===== src/rtl/ram_master.sv =====
// Byte-addressed request/acknowledge initiator for a synchronous write-first block RAM.
// Rejects odd word accesses and out-of-window addresses with an error completion.
module ram_master #(
    parameter int          AW   = 10,
    parameter logic [15:0] BASE = 16'h0000
) (
    input  logic          CLK,
    input  logic          nRST,
    input  logic          REQ,
    output logic          ACK,
    input  logic [15:0]   A,
    input  logic          WE,
    input  logic          BYTE,
    input  logic [15:0]   WD,
    output logic          RDY,
    output logic          ERR,
    output logic [15:0]   RD,
    output logic [AW-1:0] RADDR,
    output logic [1:0]    RSEL,
    output logic          RWR,
    output logic [15:0]   RDI,
    input  logic [15:0]   RDO
);

    localparam logic [16:0] WIN = 17'd1 << (AW + 1);

    typedef enum logic [1:0] {
        S_IDLE = 2'd0,
        S_ACC  = 2'd1,
        S_CAP  = 2'd2
    } state_t;

    state_t          r_state;
    state_t          w_next;
    logic            r_ack;
    logic            r_rdy;
    logic            r_err;
    logic [15:0]     r_rd;
    logic [AW-1:0]   r_raddr;
    logic [1:0]      r_rsel;
    logic            r_rwr;
    logic [15:0]     r_rdi;
    logic            r_we;
    logic            r_byte;
    logic            r_a0;
    logic            r_bad;

    logic [16:0]     w_ofs;
    logic            w_bad;
    logic [1:0]      w_rsel;
    logic [15:0]     w_rdi;
    logic [15:0]     w_rd_cap;

    assign ACK   = r_ack;
    assign RDY   = r_rdy;
    assign ERR   = r_err;
    assign RD    = r_rd;
    assign RADDR = r_raddr;
    assign RSEL  = r_rsel;
    assign RWR   = r_rwr;
    assign RDI   = r_rdi;

    // Window decode on the live request; 17-bit offset so A < BASE cannot alias into the window.
    always_comb begin
        w_ofs  = {1'b0, A} - {1'b0, BASE};
        w_bad  = (A < BASE) || (w_ofs >= WIN) || (!BYTE && A[0]);
        w_rsel = 2'b11;
        w_rdi  = WD;
        if (BYTE) begin
            w_rsel = A[0] ? 2'b10 : 2'b01;
            w_rdi  = {WD[7:0], WD[7:0]};
        end else begin
            w_rsel = 2'b11;
            w_rdi  = WD;
        end
    end

    // Right-justify and zero-extend byte reads from the RAM output word.
    always_comb begin
        w_rd_cap = RDO;
        if (r_byte) begin
            w_rd_cap = r_a0 ? {8'h00, RDO[15:8]} : {8'h00, RDO[7:0]};
        end else begin
            w_rd_cap = RDO;
        end
    end

    // Next-state decode for the accept / RAM access / capture sequence.
    always_comb begin
        w_next = r_state;
        case (r_state)
            S_IDLE: begin
                if (REQ) begin
                    w_next = S_ACC;
                end else begin
                    w_next = S_IDLE;
                end
            end
            S_ACC:   w_next = S_CAP;
            S_CAP:   w_next = S_IDLE;
            default: w_next = S_IDLE;
        endcase
    end

    // State register.
    always_ff @(posedge CLK or negedge nRST) begin
        if (!nRST) begin
            r_state <= S_IDLE;
        end else begin
            r_state <= w_next;
        end
    end

    // RAM drive is registered at the accept edge so it is stable for the whole ACC cycle.
    always_ff @(posedge CLK or negedge nRST) begin
        if (!nRST) begin
            r_ack   <= 1'b1;
            r_rdy   <= 1'b0;
            r_err   <= 1'b0;
            r_rd    <= 16'h0000;
            r_raddr <= '0;
            r_rsel  <= 2'b00;
            r_rwr   <= 1'b0;
            r_rdi   <= 16'h0000;
            r_we    <= 1'b0;
            r_byte  <= 1'b0;
            r_a0    <= 1'b0;
            r_bad   <= 1'b0;
        end else begin
            r_ack <= (w_next == S_IDLE);
            r_rdy <= 1'b0;
            r_err <= 1'b0;
            case (r_state)
                S_IDLE: begin
                    if (REQ) begin
                        r_we   <= WE;
                        r_byte <= BYTE;
                        r_a0   <= A[0];
                        r_bad  <= w_bad;
                        if (!w_bad) begin
                            r_raddr <= w_ofs[AW:1];
                            r_rsel  <= w_rsel;
                            r_rwr   <= WE;
                            r_rdi   <= w_rdi;
                        end else begin
                            r_rsel <= 2'b00;
                            r_rwr  <= 1'b0;
                        end
                    end
                end
                S_ACC: begin
                    r_rsel <= 2'b00;
                    r_rwr  <= 1'b0;
                end
                S_CAP: begin
                    r_rdy <= 1'b1;
                    r_err <= r_bad;
                    if (!r_bad && !r_we) begin
                        r_rd <= w_rd_cap;
                    end
                end
                default: begin
                    r_rsel <= 2'b00;
                    r_rwr  <= 1'b0;
                end
            endcase
        end
    end

endmodule


===== config.mk =====
export PLATFORM = ihp-sg13g2
export DESIGN_NAME = ram_master
export DESIGN_NICKNAME = d
export VERILOG_FILES = /design/src/rtl/ram_master.sv
export SDC_FILE = /design/constraint.sdc
export NUM_CORES = 1
export LEC_CHECK = 0
export BUFFER_PORTS_ARGS = -buffer_cell sg13g2_buf_2
export CORE_ASPECT_RATIO = 0.5
export CORE_UTILIZATION = 49
export CTS_CLUSTER_SIZE = 7
export DETAILED_ROUTE_END_ITERATION = 10
export HOLD_SLACK_MARGIN = 0.08
export MAX_ROUTING_LAYER = Metal4
export PLACE_DENSITY = 0.81
export SYNTH_ARGS = -nofsm -noshare
export SYNTH_HDL_FRONTEND = slang
export SYNTH_SLANG_ARGS = --single-unit

===== constraint.sdc =====
create_clock -name CLK -period 1.3 [get_ports CLK]
set_input_delay 0.195 -clock CLK [delete_from_list [all_inputs] [get_ports CLK]]
set_output_delay 0.195 -clock CLK [all_outputs]
set_load 0.01 [all_outputs]

# --- After elaboration in Yosys (flattened, before gate mapping) ---
# Cells that the tools add are included.
op_classes:
  add_sub_neg: 0
  multipliers: 0
  div_mod_pow: 0
  magnitude_cmp: 1
  n_eq_ne: 3
  shifts: 0
  n_mux: 15
  bitwise_logic: 2
  n_reduce_logical: 12
ops:
  columns: ["op", "count"]
  rows:
  - ["$mux W16", 2]
  - ["$ge A16 B12 Y1 const B", 1]
  - ["$mux W2", 4]
  - ["$mux W8", 1]
  - ["$pmux W2 S2", 2]
  - ["$reduce_and A2 Y1", 3]
  - ["$mux W1", 5]
  - ["$logic_not A2 Y1", 2]
  - ["$logic_not A1 Y1", 3]
  - ["$reduce_and A3 Y1", 1]
  - ["$eq A2 B1 Y1 const B", 1]
  - ["$eq A2 B2 Y1 const B", 1]
  - ["$logic_and A1 B1 Y1", 2]
  - ["$ne A2 B2 Y1 const B", 1]
  - ["$not A1 Y1", 2]
  - ["$pmux W1 S2", 1]
  - ["$logic_or A1 B1 Y1", 1]
word_totals:
  ff_bits: 54
  latchBits: 0
  mem_bits_rw: 0
  rom_bits: 0
  input_bits: 53
  out_inout_bits: 48
  wordCells: 46
  n_memories: 0

# --- Depth between registers and ports, before layout ---
# Gate-level depths: netlist of run 1.
depth:
  word_depth: 6
  mapped_depth: 6
  ltp_nobuf: 4

# --- Least setup slack after synthesis of run 1 ---
# Ideal clock, no wire load.
synth_timing:
  kind: "input -> register"
  from: "input port A[11]"
  to: "register r_raddr[6] (netlist: RADDR[6])"
  setup_ps: 118
  arrival_ps: 907
  t_required_ps: 1182
  path_slack_ps: 274
  stages: 6
  path_buffers: 2
  cell_sequence: "nor4_2 -> nand3b_1 -> or2_1 -> buf_8 -> buf_16 -> mux2_1"
synth_via:
  elab_chain_cells: 4
synth_rtl:
  columns: ["item", "line_no", "text"]
  rows:
  - ["start: declaration", "11", "input logic [15:0] A,"]
  - ["$ge A16 B12 Y1", "66", "w_bad = (A < BASE) || (w_ofs >= WIN) || (!BYTE && A[0]);"]
  - ["$logic_or A1 B1 Y1", "66", null]
  - ["$not A1 Y1 (no line)", null, null]
  - ["$reduce_and A3 Y1 (no line)", null, null]
  - ["end signal: assignment", "141", "r_raddr <= w_ofs[AW:1];"]
  - ["end: declaration", "39", "logic [AW-1:0] r_raddr;"]
# Every way passes these cells.
# A chain may end at the register's enable or synchronous reset.

# --- Worst setup path in the final report of run 1 ---
layout_timing:
  from: "register r_state[1]"
  to: "register r_rdi[13] (netlist: RDI[13])"
layout_via:
  elab_chain_cells: 2
layout_rtl:
  columns: ["item", "line_no", "text"]
  rows:
  - ["start: declaration", "33", "state_t r_state;"]
  - ["start signal: assignment", "110", "r_state <= w_next;"]
  - ["$logic_not A2 Y1", "133", "case (r_state)"]
  - ["$reduce_and A3 Y1 (no line)", null, null]
  - ["end signal: assignment", "144", "r_rdi <= w_rdi;"]
  - ["end: declaration", "42", "logic [15:0] r_rdi;"]
# Every way passes these cells.

==> metrics.md, run 1 <==
| Metric | Value |
|---|---|
| Area contributors post-synth | dfrbpq_1, mux2_1, mux2_2 |
| Global-route wire length before repair | 12,700 um |
| Synth cell types | 23 |
| Normalized max-slew margin | 86.4% |
| FF+latch count, synth | 54 |
| Initial DRC count | 56 |
| WL per Instance | 27.8 um |
| Post-Syn Instances | 168 |
| Setup violations, final | 0 |
| Combinational power share | 16.7% |
| Port Buffer Count | 100 |
| Hold Buf Count CTS | 0 |
| WP buf/inv | 1 |
| Setup Buffers After CTS | 0 |
| Finished Core Util | 63.2% |
| Tap cells | 0 |
| # DRC | 0 |
| Arr. time, crit path | 1230 ps |
| Die Width | 167 um |
| Part of the power in the clock network | 15.0% |
| Status | finished clean |
| RSZ-0062 raised after global routing | no |
| Die ar. | 0.0168 mm^2 |
| Clock sink total | 54 |
| Worst clock skew | 6.09 ps |
| Tot Pwr | 3970 uW |
| Total Routed Length | 8150 um |
| Area growth, synth to finish | 25.3% |
| Via count | 1,552 |
| Pwr/cell area | 747 mW/mm^2 |
| Remaining Overflow, GRT | 0 |
| Max IR drop VDD | 0.00536 V |
| Setup TNS | 0 ps |
| Total leakage power | 0.234 uW |
| Worst setup SP type | flop |
| Fmax | 904 MHz |
| Max Fanout on Critical Path | 8 |
| CP max-delay cell | or2_1 |
| Clock Latency Late Sink | 240 ps |
| Fin crit share | 85.1% |
| Switching Fraction | 18.0% |
| Max-Cap Viols | 0 |
| Initial antenna violation count | 0 |
| Ant diodes | 0 |
| I/O pin total | 101 |
| Clk slew on worst S/H paths | 50 ps |
| Number of global-route vias before repair | 1,745 |
| Commonest non-fill, non-tap cell in the layout | buf_2 |
| Worst path cell trace | nor2_1, nand2_2, or2_1, buf_2, mux2_1 |
| Post_cts resized | 0 |
| Tmin final | 1110 ps |
| Placer Congestion | 0.644 |
| Final Max Slew Viols | 0 |
| Top cell type's share of synthesized area | 62.3% |
| Initial core utilization | 50.4% |
| Req. time, crit path | 1420 ps |
| Crit end category | flop |
| Clock Path Buffers | 2 |
| Final ANT Viol Nets | 0 |
| Largest net degree at the start of global routing | 9 |
| Most frequent cells in the layout | buf_2, dfrbpq_1, mux2_1, buf_1 |
| Sw power | 714 uW |
| Cts bufs inserted | 9 |
| Synthesized area | 0.00425 mm^2 |
| First-pass detailed-route iteration total | 4 |
| Via/cell ratio | 5.30 |
| H-tree depth | 3 |
| Max-fanout violation count | 0 |
| Site Rows | 17 |
| Int Pwr | 3260 uW |
| Die Ht | 101 um |
| Worst-margin pin slew | 340 ps |
| Post-synth top area cell | dfrbpq_1 |
| Seq/Total Area, Yosys | 62.3% |
| Critical path class | reg -> reg |
| Seq pwr share | 68.3% |
| Mapped Nets | 221 |
| Worst Hold Class | in -> reg |
| Ratio of cells with drive above 1 in the final layout | 42.0% |
| GRT Resource Usage Total | 9.48% |
| Final-report hold violation count | 0 |
| Max stage delay on crit path | 240 ps |
| DP HPWL | 6830 um |
| Clk root buf | buf_4 |
| Crit path max-delay family | simple AND/OR/NAND/NOR gates |
| Synth warn | 1 |
| Nets | 346 |
| CTS tree | built |
| Core area | 0.00842 mm^2 |
| Syn_area_per_cell | 25.3 um^2 |
[worst register-to-register path, stage delays in order (launching register included)]
cell and delay (ps):
dfrbpq_1 220, nor2_1 150, nand2_2 80, or2_1 240, buf_2 170, mux2_1 150
[cells in the mapped netlist]
cell / instances
buf_8: 1
a21oi_1: 1
o21ai_1: 10
a21o_1: 2
nand3b_1: 2
mux2_2: 7
buf_1: 3
nor4_1: 1
nand3_1: 1
and2_1: 1
mux2_1: 46
nand2_1: 11
nand2b_1: 10
inv_1: 4
dfrbpq_1: 54
nand2_2: 1
or2_1: 1
nor2_1: 3
buf_2: 2
nor2b_1: 3
nor4_2: 1
buf_16: 2
nor3_1: 1
[power groups by stage]
stage / Clock, uW / Combinational (uW) / Sequential (uW)
after floorplan: 0 / 280 / 2780
after global placement: 0 / 661 / 2740
after detailed placement: 0 / 682 / 2750
after CTS: 616 / 682 / 2720
after global routing: 679 / 736 / 2740
final: 595 / 665 / 2710
[logic make-up after synthesis]
family | after synthesis | synth area share [%]
simple gates | 36 | 7.65
compound gates | 13 | 2.95
buf+inv | 12 | 4.15
mux | 53 | 22.9
flops | 54 | 62.3
[stage by stage]
| step | std cells | cell area [um^2] | setup WS (ps) | hold WS (ps) |
|---|---|---|---|---|
| 5_1_grt | 293 | 5320 | 85.7 | 113 |
| 4_1_cts | 293 | 5320 | 187 | 127 |
| 3_5_place_dp | 282 | 5180 | 77.7 | 276 |
| 6_report | 293 | 5320 | 194 | 139 |
| 2_1_floorplan | 168 | 4250 | 274 | 261 |
| 3_3_place_gp | 282 | 5180 | 114 | 272 |
[flip-flops by register name, summed over array words and instances, names as in the netlist]
name	cells
RDI	16
r_bad	1
ACK	1
r_state	2
r_a0	1
RDY	1
r_byte	1
RWR	1
r_we	1
RD	16
ERR	1
RSEL	2
RADDR	10
[layout make-up]
cell class	instances	area [um^2]
clock buffer	9	131
clock inverter	2	10.9
fill	410	3100
inverter	4	21.8
multi-input combinational	102	1420
sequential	54	2650
timing repair buffer	122	1090
[per-layer routing]
| layer | GRT usage (%) | wire [um] | vias to the layer above |
|---|---|---|---|
| Metal1 | - | - | 878 |
| Metal2 | 19.3 | 5150 | 670 |
| Metal3 | 9.21 | 2990 | 4 |
| Metal4 | 0 | 19 | 0 |
| Metal5 | - | 0 | - |
[path summary, 6_finish.rpt]
| kind | slack (ps) | cells past startpoint | end | from |
|---|---|---|---|---|
| hold reg to reg | 290 | 2 | RD[12] | RD[12] |
| setup / recovery | 190 | 5 | RDI[13] | r_state[1] |
| setup reg to reg | 190 | 5 | RDI[13] | r_state[1] |
| max in group asynchronous | 680 | 3 | RDI[2] | nRST |
| min in group asynchronous | 180 | 1 | RD[1] | nRST |
| hold / removal | 140 | 3 | RD[15] | RDO[15] |
No activity file was read; power rests on OpenSTA's default activity.
==> run 2: changes to the inputs <==
--- a/config.mk
+++ b/config.mk
@@ -13,6 +13,7 @@
 export HOLD_SLACK_MARGIN = 0.08
 export MAX_ROUTING_LAYER = Metal4
 export PLACE_DENSITY = 0.81
+export RECOVER_POWER = 25
 export SYNTH_ARGS = -nofsm -noshare
 export SYNTH_HDL_FRONTEND = slang
 export SYNTH_SLANG_ARGS = --single-unit
==> run 2 against run 1 <==
Net effect:
- global-route usage unchanged
- core utilization about the same
- critical endpoint unchanged
- sequential share of layout area about the same
- critical path type unchanged
- design area about the same
- register-to-register slack about the same
- critical path depth unchanged
- clock power about the same
- wire length about the same
- largest cell class unchanged
==> metrics.md, run 2 (synthesized netlist as in run 1, its figures left out) <==
| Metric | Value |
|---|---|
| Initial DRC count | 56 (unchanged) |
| Setup violations, final | 0 (unchanged) |
| Final setup margin | 193 ps (-0.482 ps) |
| Nets | 346 (unchanged) |
| Pwr/cell area | 747 mW/mm^2 (about the same) |
| Clk slew on worst S/H paths | 50 ps (about the same) |
| Final Max Slew Viols | 0 (unchanged) |
| Number of global-route vias before repair | 1,745 (unchanged) |
| R2R Setup Slk | 190 ps (about the same) |
| Setup TNS | 0 ps (unchanged) |
| Critical path class | reg -> reg |
| Req. time, crit path | 1420 ps (about the same) |
| Max Fanout on Critical Path | 8 (unchanged) |
| Largest net degree at the start of global routing | 9 (unchanged) |
| Clock Path Buffers | 2 (unchanged) |
| Placed Instances | 282 (unchanged) |
| Tmin final | 1110 ps (+0.482 ps) |
| Critical path startpoint | r_state[1] |
| First-pass detailed-route iteration total | 4 (unchanged) |
| # fillers | 410 (unchanged) |
| Area growth, synth to finish | 25.2% (about the same) |
| Worst setup SP type | flop |
| Max-Cap Viols | 0 (unchanged) |
| Most frequent cells in the layout | buf_2, dfrbpq_1, mux2_1, buf_1 |
| Die ar. | 0.0168 mm^2 (unchanged) |
| Clk root buf | buf_4 |
| Placer Congestion | 0.644 (unchanged) |
| Ratio of cells with drive above 1 in the final layout | 41.3% (-0.68 points) |
| Worst-margin pin slew | 340 ps (+0.0544 ps) |
| CP max-delay cell | or2_1 |
| Fmax | 903 MHz (about the same) |
| R2r endpoint | RDI[13] |
| Max stage delay on crit path | 240 ps (about the same) |
| Initial antenna violation count | 0 (unchanged) |
| Via count | 1,552 (unchanged) |
| Commonest non-fill, non-tap cell in the layout | buf_2 |
| Post_cts resized | 0 (unchanged) |
| Site Rows | 17 (unchanged) |
| Via/cell ratio | 5.30 (unchanged) |
| Worst r2r src | r_state[1] |
| Global-route wire length before repair | 12,700 um (unchanged) |
| Pre-CTS setup slack | 77.7 ps (unchanged) |
| Max IR drop VDD | 0.00536 V (about the same) |
| Remaining Overflow, GRT | 0 (unchanged) |
| Die Ht | 101 um (unchanged) |
| RSZ-0062 raised after global routing | no |
| # DRC | 0 (unchanged) |
| Setup Buffers After CTS | 0 (unchanged) |
| Port Buffer Count | 100 (unchanged) |
| Crit end category | flop |
| Status | finished clean |
| Normalized max-slew margin | 86.4% (about the same) |
| Final-report hold violation count | 0 (unchanged) |
| Cts bufs inserted | 9 (unchanged) |
| Final ANT Viol Nets | 0 (unchanged) |
| Die Width | 167 um (unchanged) |
| Tap cells | 0 (unchanged) |
| Ant diodes | 0 (unchanged) |
| Worst r2r path cells | 5 (unchanged) |
| Core area | 0.00842 mm^2 (unchanged) |
| GRT Resource Usage Total | 9.48% (unchanged) |
| Clock Latency Late Sink | 240 ps (about the same) |
| Fin crit share | 85.1% (about the same) |
| WL per Instance | 27.8 um (about the same) |
| Worst Hold Class | in -> reg |
| Total leakage power | 0.234 uW (+0.11%) |
| Worst path cell trace | nor2_1, nand2_2, or2_1, buf_2, mux2_1 |
| I/O pin total | 101 (unchanged) |
| Hold Buf Count CTS | 0 (unchanged) |
| Critical path capture point | RDI[13] |
| Min Hold Slack | 139 ps (-0.337 ps) |
| CTS tree | built |
| Worst clock skew | 5.77 ps (-0.321 ps) |
| DP HPWL | 6830 um (unchanged) |
| Total Routed Length | 8160 um (about the same) |
| Final std cells w/o fill | 293 (unchanged) |
| Max-fanout violation count | 0 (unchanged) |
| Clock sink total | 54 (unchanged) |
| Initial core utilization | 50.4% (unchanged) |
| H-tree depth | 3 (unchanged) |
| Finished Core Util | 63.1% (about the same) |
| Arr. time, crit path | 1230 ps (about the same) |
## run 2: cell types whose count changed in the layout (fill, tap and decap cells not counted)
cell   before  now
buf_1      17   19
buf_2     103  101
## run 2: metrics by stage
step / cell area, um^2 / power, uW
final: 5320 / 3970
after global placement: 5180 / 3400
after detailed placement: 5180 / 3430
after global routing: 5320 / 4150
after CTS: 5320 / 4020
after floorplan: 4250 / 3060
## run 2: where the power goes
part,switching [uW],internal (uW)
registers,95.2,2620
logic,283,381
clock network,335,260
total,713,3260
## run 2: how the worst min path moves through the flow
stage,from,endpoint,slack [ps],cells past startpoint
2_1_floorplan,r_state[1],r_state[1],260,1
3_3_place_gp,RD[8],RD[8],270,2
3_5_place_dp,RD[15],RD[15],280,2
4_1_cts,RDO[12],RD[12],130,3
5_1_grt,A[10],RADDR[9],110,2
6_report,RDO[15],RD[15],140,3
## run 2: critical path: cells and delay by family (launching register included)
kind,cells,cell delay (ps)
buffers and inverters,1,170
DFF,1,220
muxes,1,150
and+or+nand+nor,3,470
## run 2: layer usage
layer	vias to the layer above	global-route usage [%]	share of wire (%)	wire length, um
Metal4	0	0	0.50	41
Metal2	666	19.3	63	5130
Metal1	878	-	-	-
Metal3	8	9.21	37	2990
Metal5	-	-	0	0
## run 2: cell type report
type | count | area (um^2) | area share, %
Sequential cell | 54 | 2650 | 49.8
Multi-Input combinational cell | 102 | 1420 | 26.8
Timing Repair Buffer | 122 | 1080 | 20.4
Clock buffer | 9 | 131 | 2.46
Inverter | 4 | 21.8 | 0.410
Clock inverter | 2 | 10.9 | 0.205
==> run 3: changes to the inputs <==
==> constraint.sdc (replaced) <==
create_clock -name CLK -period 1.3 [get_ports CLK]
set_input_delay 0.13 -clock CLK [delete_from_list [all_inputs] [get_ports CLK]]
set_output_delay 0.13 -clock CLK [all_outputs]
set_load 0.01 [all_outputs]
==> run 3 against run 2 <==
Net effect:
- combinational power up 7.2%
- register-to-register slack worse by 30 ps
- largest cell class unchanged
- sequential share of layout area down 3.4 points
- maximum frequency down 2.7%
==> metrics.md, run 3 (synthesized netlist as in run 1, its figures left out) <==
| Metric | Value |
|---|---|
| Status | finished clean |
| Via count | 1,710 (+10%) |
| Final-report hold violation count | 0 (unchanged) |
| Cts bufs inserted | 9 (unchanged) |
| Max Fanout on Critical Path | 8 (unchanged) |
| Initial antenna violation count | 0 (unchanged) |
| FF+latch area | 0.00265 mm^2 (unchanged) |
| Req. time, crit path | 1410 ps (about the same) |
| Die ar. | 0.0168 mm^2 (unchanged) |
| Clk slew on worst S/H paths | 50 ps (about the same) |
| RSZ-0062 raised after global routing | no |
| Pre-CTS setup slack | 61.7 ps (-16.1 ps) |
| Placer Congestion | 0.643 (about the same) |
| Finished Core Util | 67.7% (+4.6 points) |
| Final ANT Viol Nets | 0 (unchanged) |
| Ant diodes | 0 (unchanged) |
| Die Width | 167 um (unchanged) |
| Remaining Overflow, GRT | 0 (unchanged) |
| CTS tree | built |
| Max-fanout violation count | 0 (unchanged) |
| Core area | 0.00842 mm^2 (unchanged) |
| Worst clock skew | 3.15 ps (-2.62 ps) |
| Max stage delay on crit path | 230 ps (about the same) |
| Clock sink total | 54 (unchanged) |
| Arr. time, crit path | 1250 ps (+20 ps) |
| Nets | 370 (+6.9%) |
| # DRC | 0 (unchanged) |
| Tot Pwr | 4020 uW (+1.1%) |
| I/O pin total | 101 (unchanged) |
| Initial core utilization | 50.4% (unchanged) |
| Largest net degree at the start of global routing | 9 (unchanged) |
| Normalized max-slew margin | 87.4% (+0.99 points) |
| Fmax | 879 MHz (-2.7%) |
| Area growth, synth to finish | 34.3% |
| WP buf/inv | 1 (unchanged) |
| WL per Instance | 27.0 um (-3.2%) |
| Setup TNS | 0 ps (unchanged) |
| DP HPWL | 6690 um (-1.9%) |
| Port Buffer Count | 100 (unchanged) |
| Clk root buf | buf_4 |
| Crit path max-delay family | simple AND/OR/NAND/NOR gates |
| Site Rows | 17 (unchanged) |
| Tap cells | 0 (unchanged) |
| Crit end category | flop |
| Clock Latency Late Sink | 230 ps (about the same) |
| Total Routed Length | 8550 um (+4.8%) |
| Max IR drop VDD | 0.00472 V (-12%) |
| Die Ht | 101 um (unchanged) |
| # fillers | 398 (-2.9%) |
| Max-Cap Viols | 0 (unchanged) |
| CP max-delay cell | or2_1 |
| Most frequent cells in the layout | buf_2, dfrbpq_1, mux2_1, dlygate4sd3_1, buf_1 |
| Via/cell ratio | 5.39 (+1.8%) |
| Initial DRC count | 88 (+57%) |
| Setup Buffers After CTS | 0 (unchanged) |
| Fin crit share | 87.5% (+2.4 points) |
| Worst-margin pin slew | 316 ps (-24.7 ps) |
| Clock Path Buffers | 2 (unchanged) |
| Worst path cell trace | nor2_1, nand2_2, or2_1, buf_2, mux2_2 |
| Pwr/cell area | 704 mW/mm^2 (-5.7%) |
| GRT Resource Usage Total | 9.48% (unchanged) |
| Final setup margin | 162 ps (-31.1 ps) |
| Worst setup SP type | flop |
| Ratio of cells with drive above 1 in the final layout | 37.5% (-3.8 points) |
| Final Max Slew Viols | 0 (unchanged) |
| Worst Hold Class | in -> reg |
| H-tree depth | 3 (unchanged) |
| Number of global-route vias before repair | 1,751 (+0.34%) |
| Critical path class | reg -> reg |
| Tmin final | 1140 ps (+31.1 ps) |
| Commonest non-fill, non-tap cell in the layout | buf_2 |
| Setup violations, final | 0 (unchanged) |
| Total leakage power | 0.213 uW (-9.3%) |
| Global-route wire length before repair | 12,800 um (+1.1%) |
| Multi-input logic area | 0.00142 mm^2 (unchanged) |
| First-pass detailed-route iteration total | 4 (unchanged) |
==> run 3: cell count changes in the layout (fill, tap and decap cells not counted) <==
cell | previous run | this run
buf_1 | 19 | 20
buf_4 | 11 | 9
dlygate4sd3_1 | 0 | 25
==> run 3: metal layers <==
| metal | track usage [%] | vias up | wire length, um |
|---|---|---|---|
| Metal1 | - | 924 | - |
| Metal2 | 19.6 | 766 | 5410 |
| Metal3 | 8.96 | 20 | 3030 |
| Metal4 | 0 | 0 | 109 |
| Metal5 | - | - | 0 |
==> run 3: final timing paths <==
| path | from | end | slack [ps] | cells past startpoint |
|---|---|---|---|---|
| setup / recovery | r_state[1] | RADDR[3] | 160 | 5 |
| hold / removal | WD[1] | RDI[1] | 100 | 2 |
| setup reg to reg | r_state[1] | RADDR[3] | 160 | 5 |
| hold reg to reg | RD[15] | RD[15] | 280 | 2 |
| max in group asynchronous | nRST | RADDR[3] | 600 | 3 |
| min in group asynchronous | nRST | ACK | 180 | 1 |
==> run 3: layout make-up <==
class,count,area share (%)
multi-input cells,102,25.0
clock inverters,2,0.191
repair buffers,146,25.8
clock buffers,9,2.29
inverters,4,0.382
flip-flops and latches,54,46.4
==> run 3: through the flow <==
| stage | hold slack, ps | area (um^2) | std cells |
|---|---|---|---|
| floorplan | 227 | 4250 | 168 |
| global placement | 271 | 5170 | 281 |
| detailed placement | 275 | 5170 | 281 |
| CTS | 80.9 | 5480 | 302 |
| global route | 80.7 | 5700 | 317 |
| finish | 97.0 | 5700 | 317 |
==> run 3: repair_timing <==
item | CTS | global route
hold buffers | 10 | 15
endpoints found under the hold margin | 10 | 15
resized for setup | 0 | 0
==> run 3: where the power goes <==
part	switching, uW	internal (uW)	total [uW]
clock	325	260	585
sequential	102	2620	2720
combinational	292	420	712
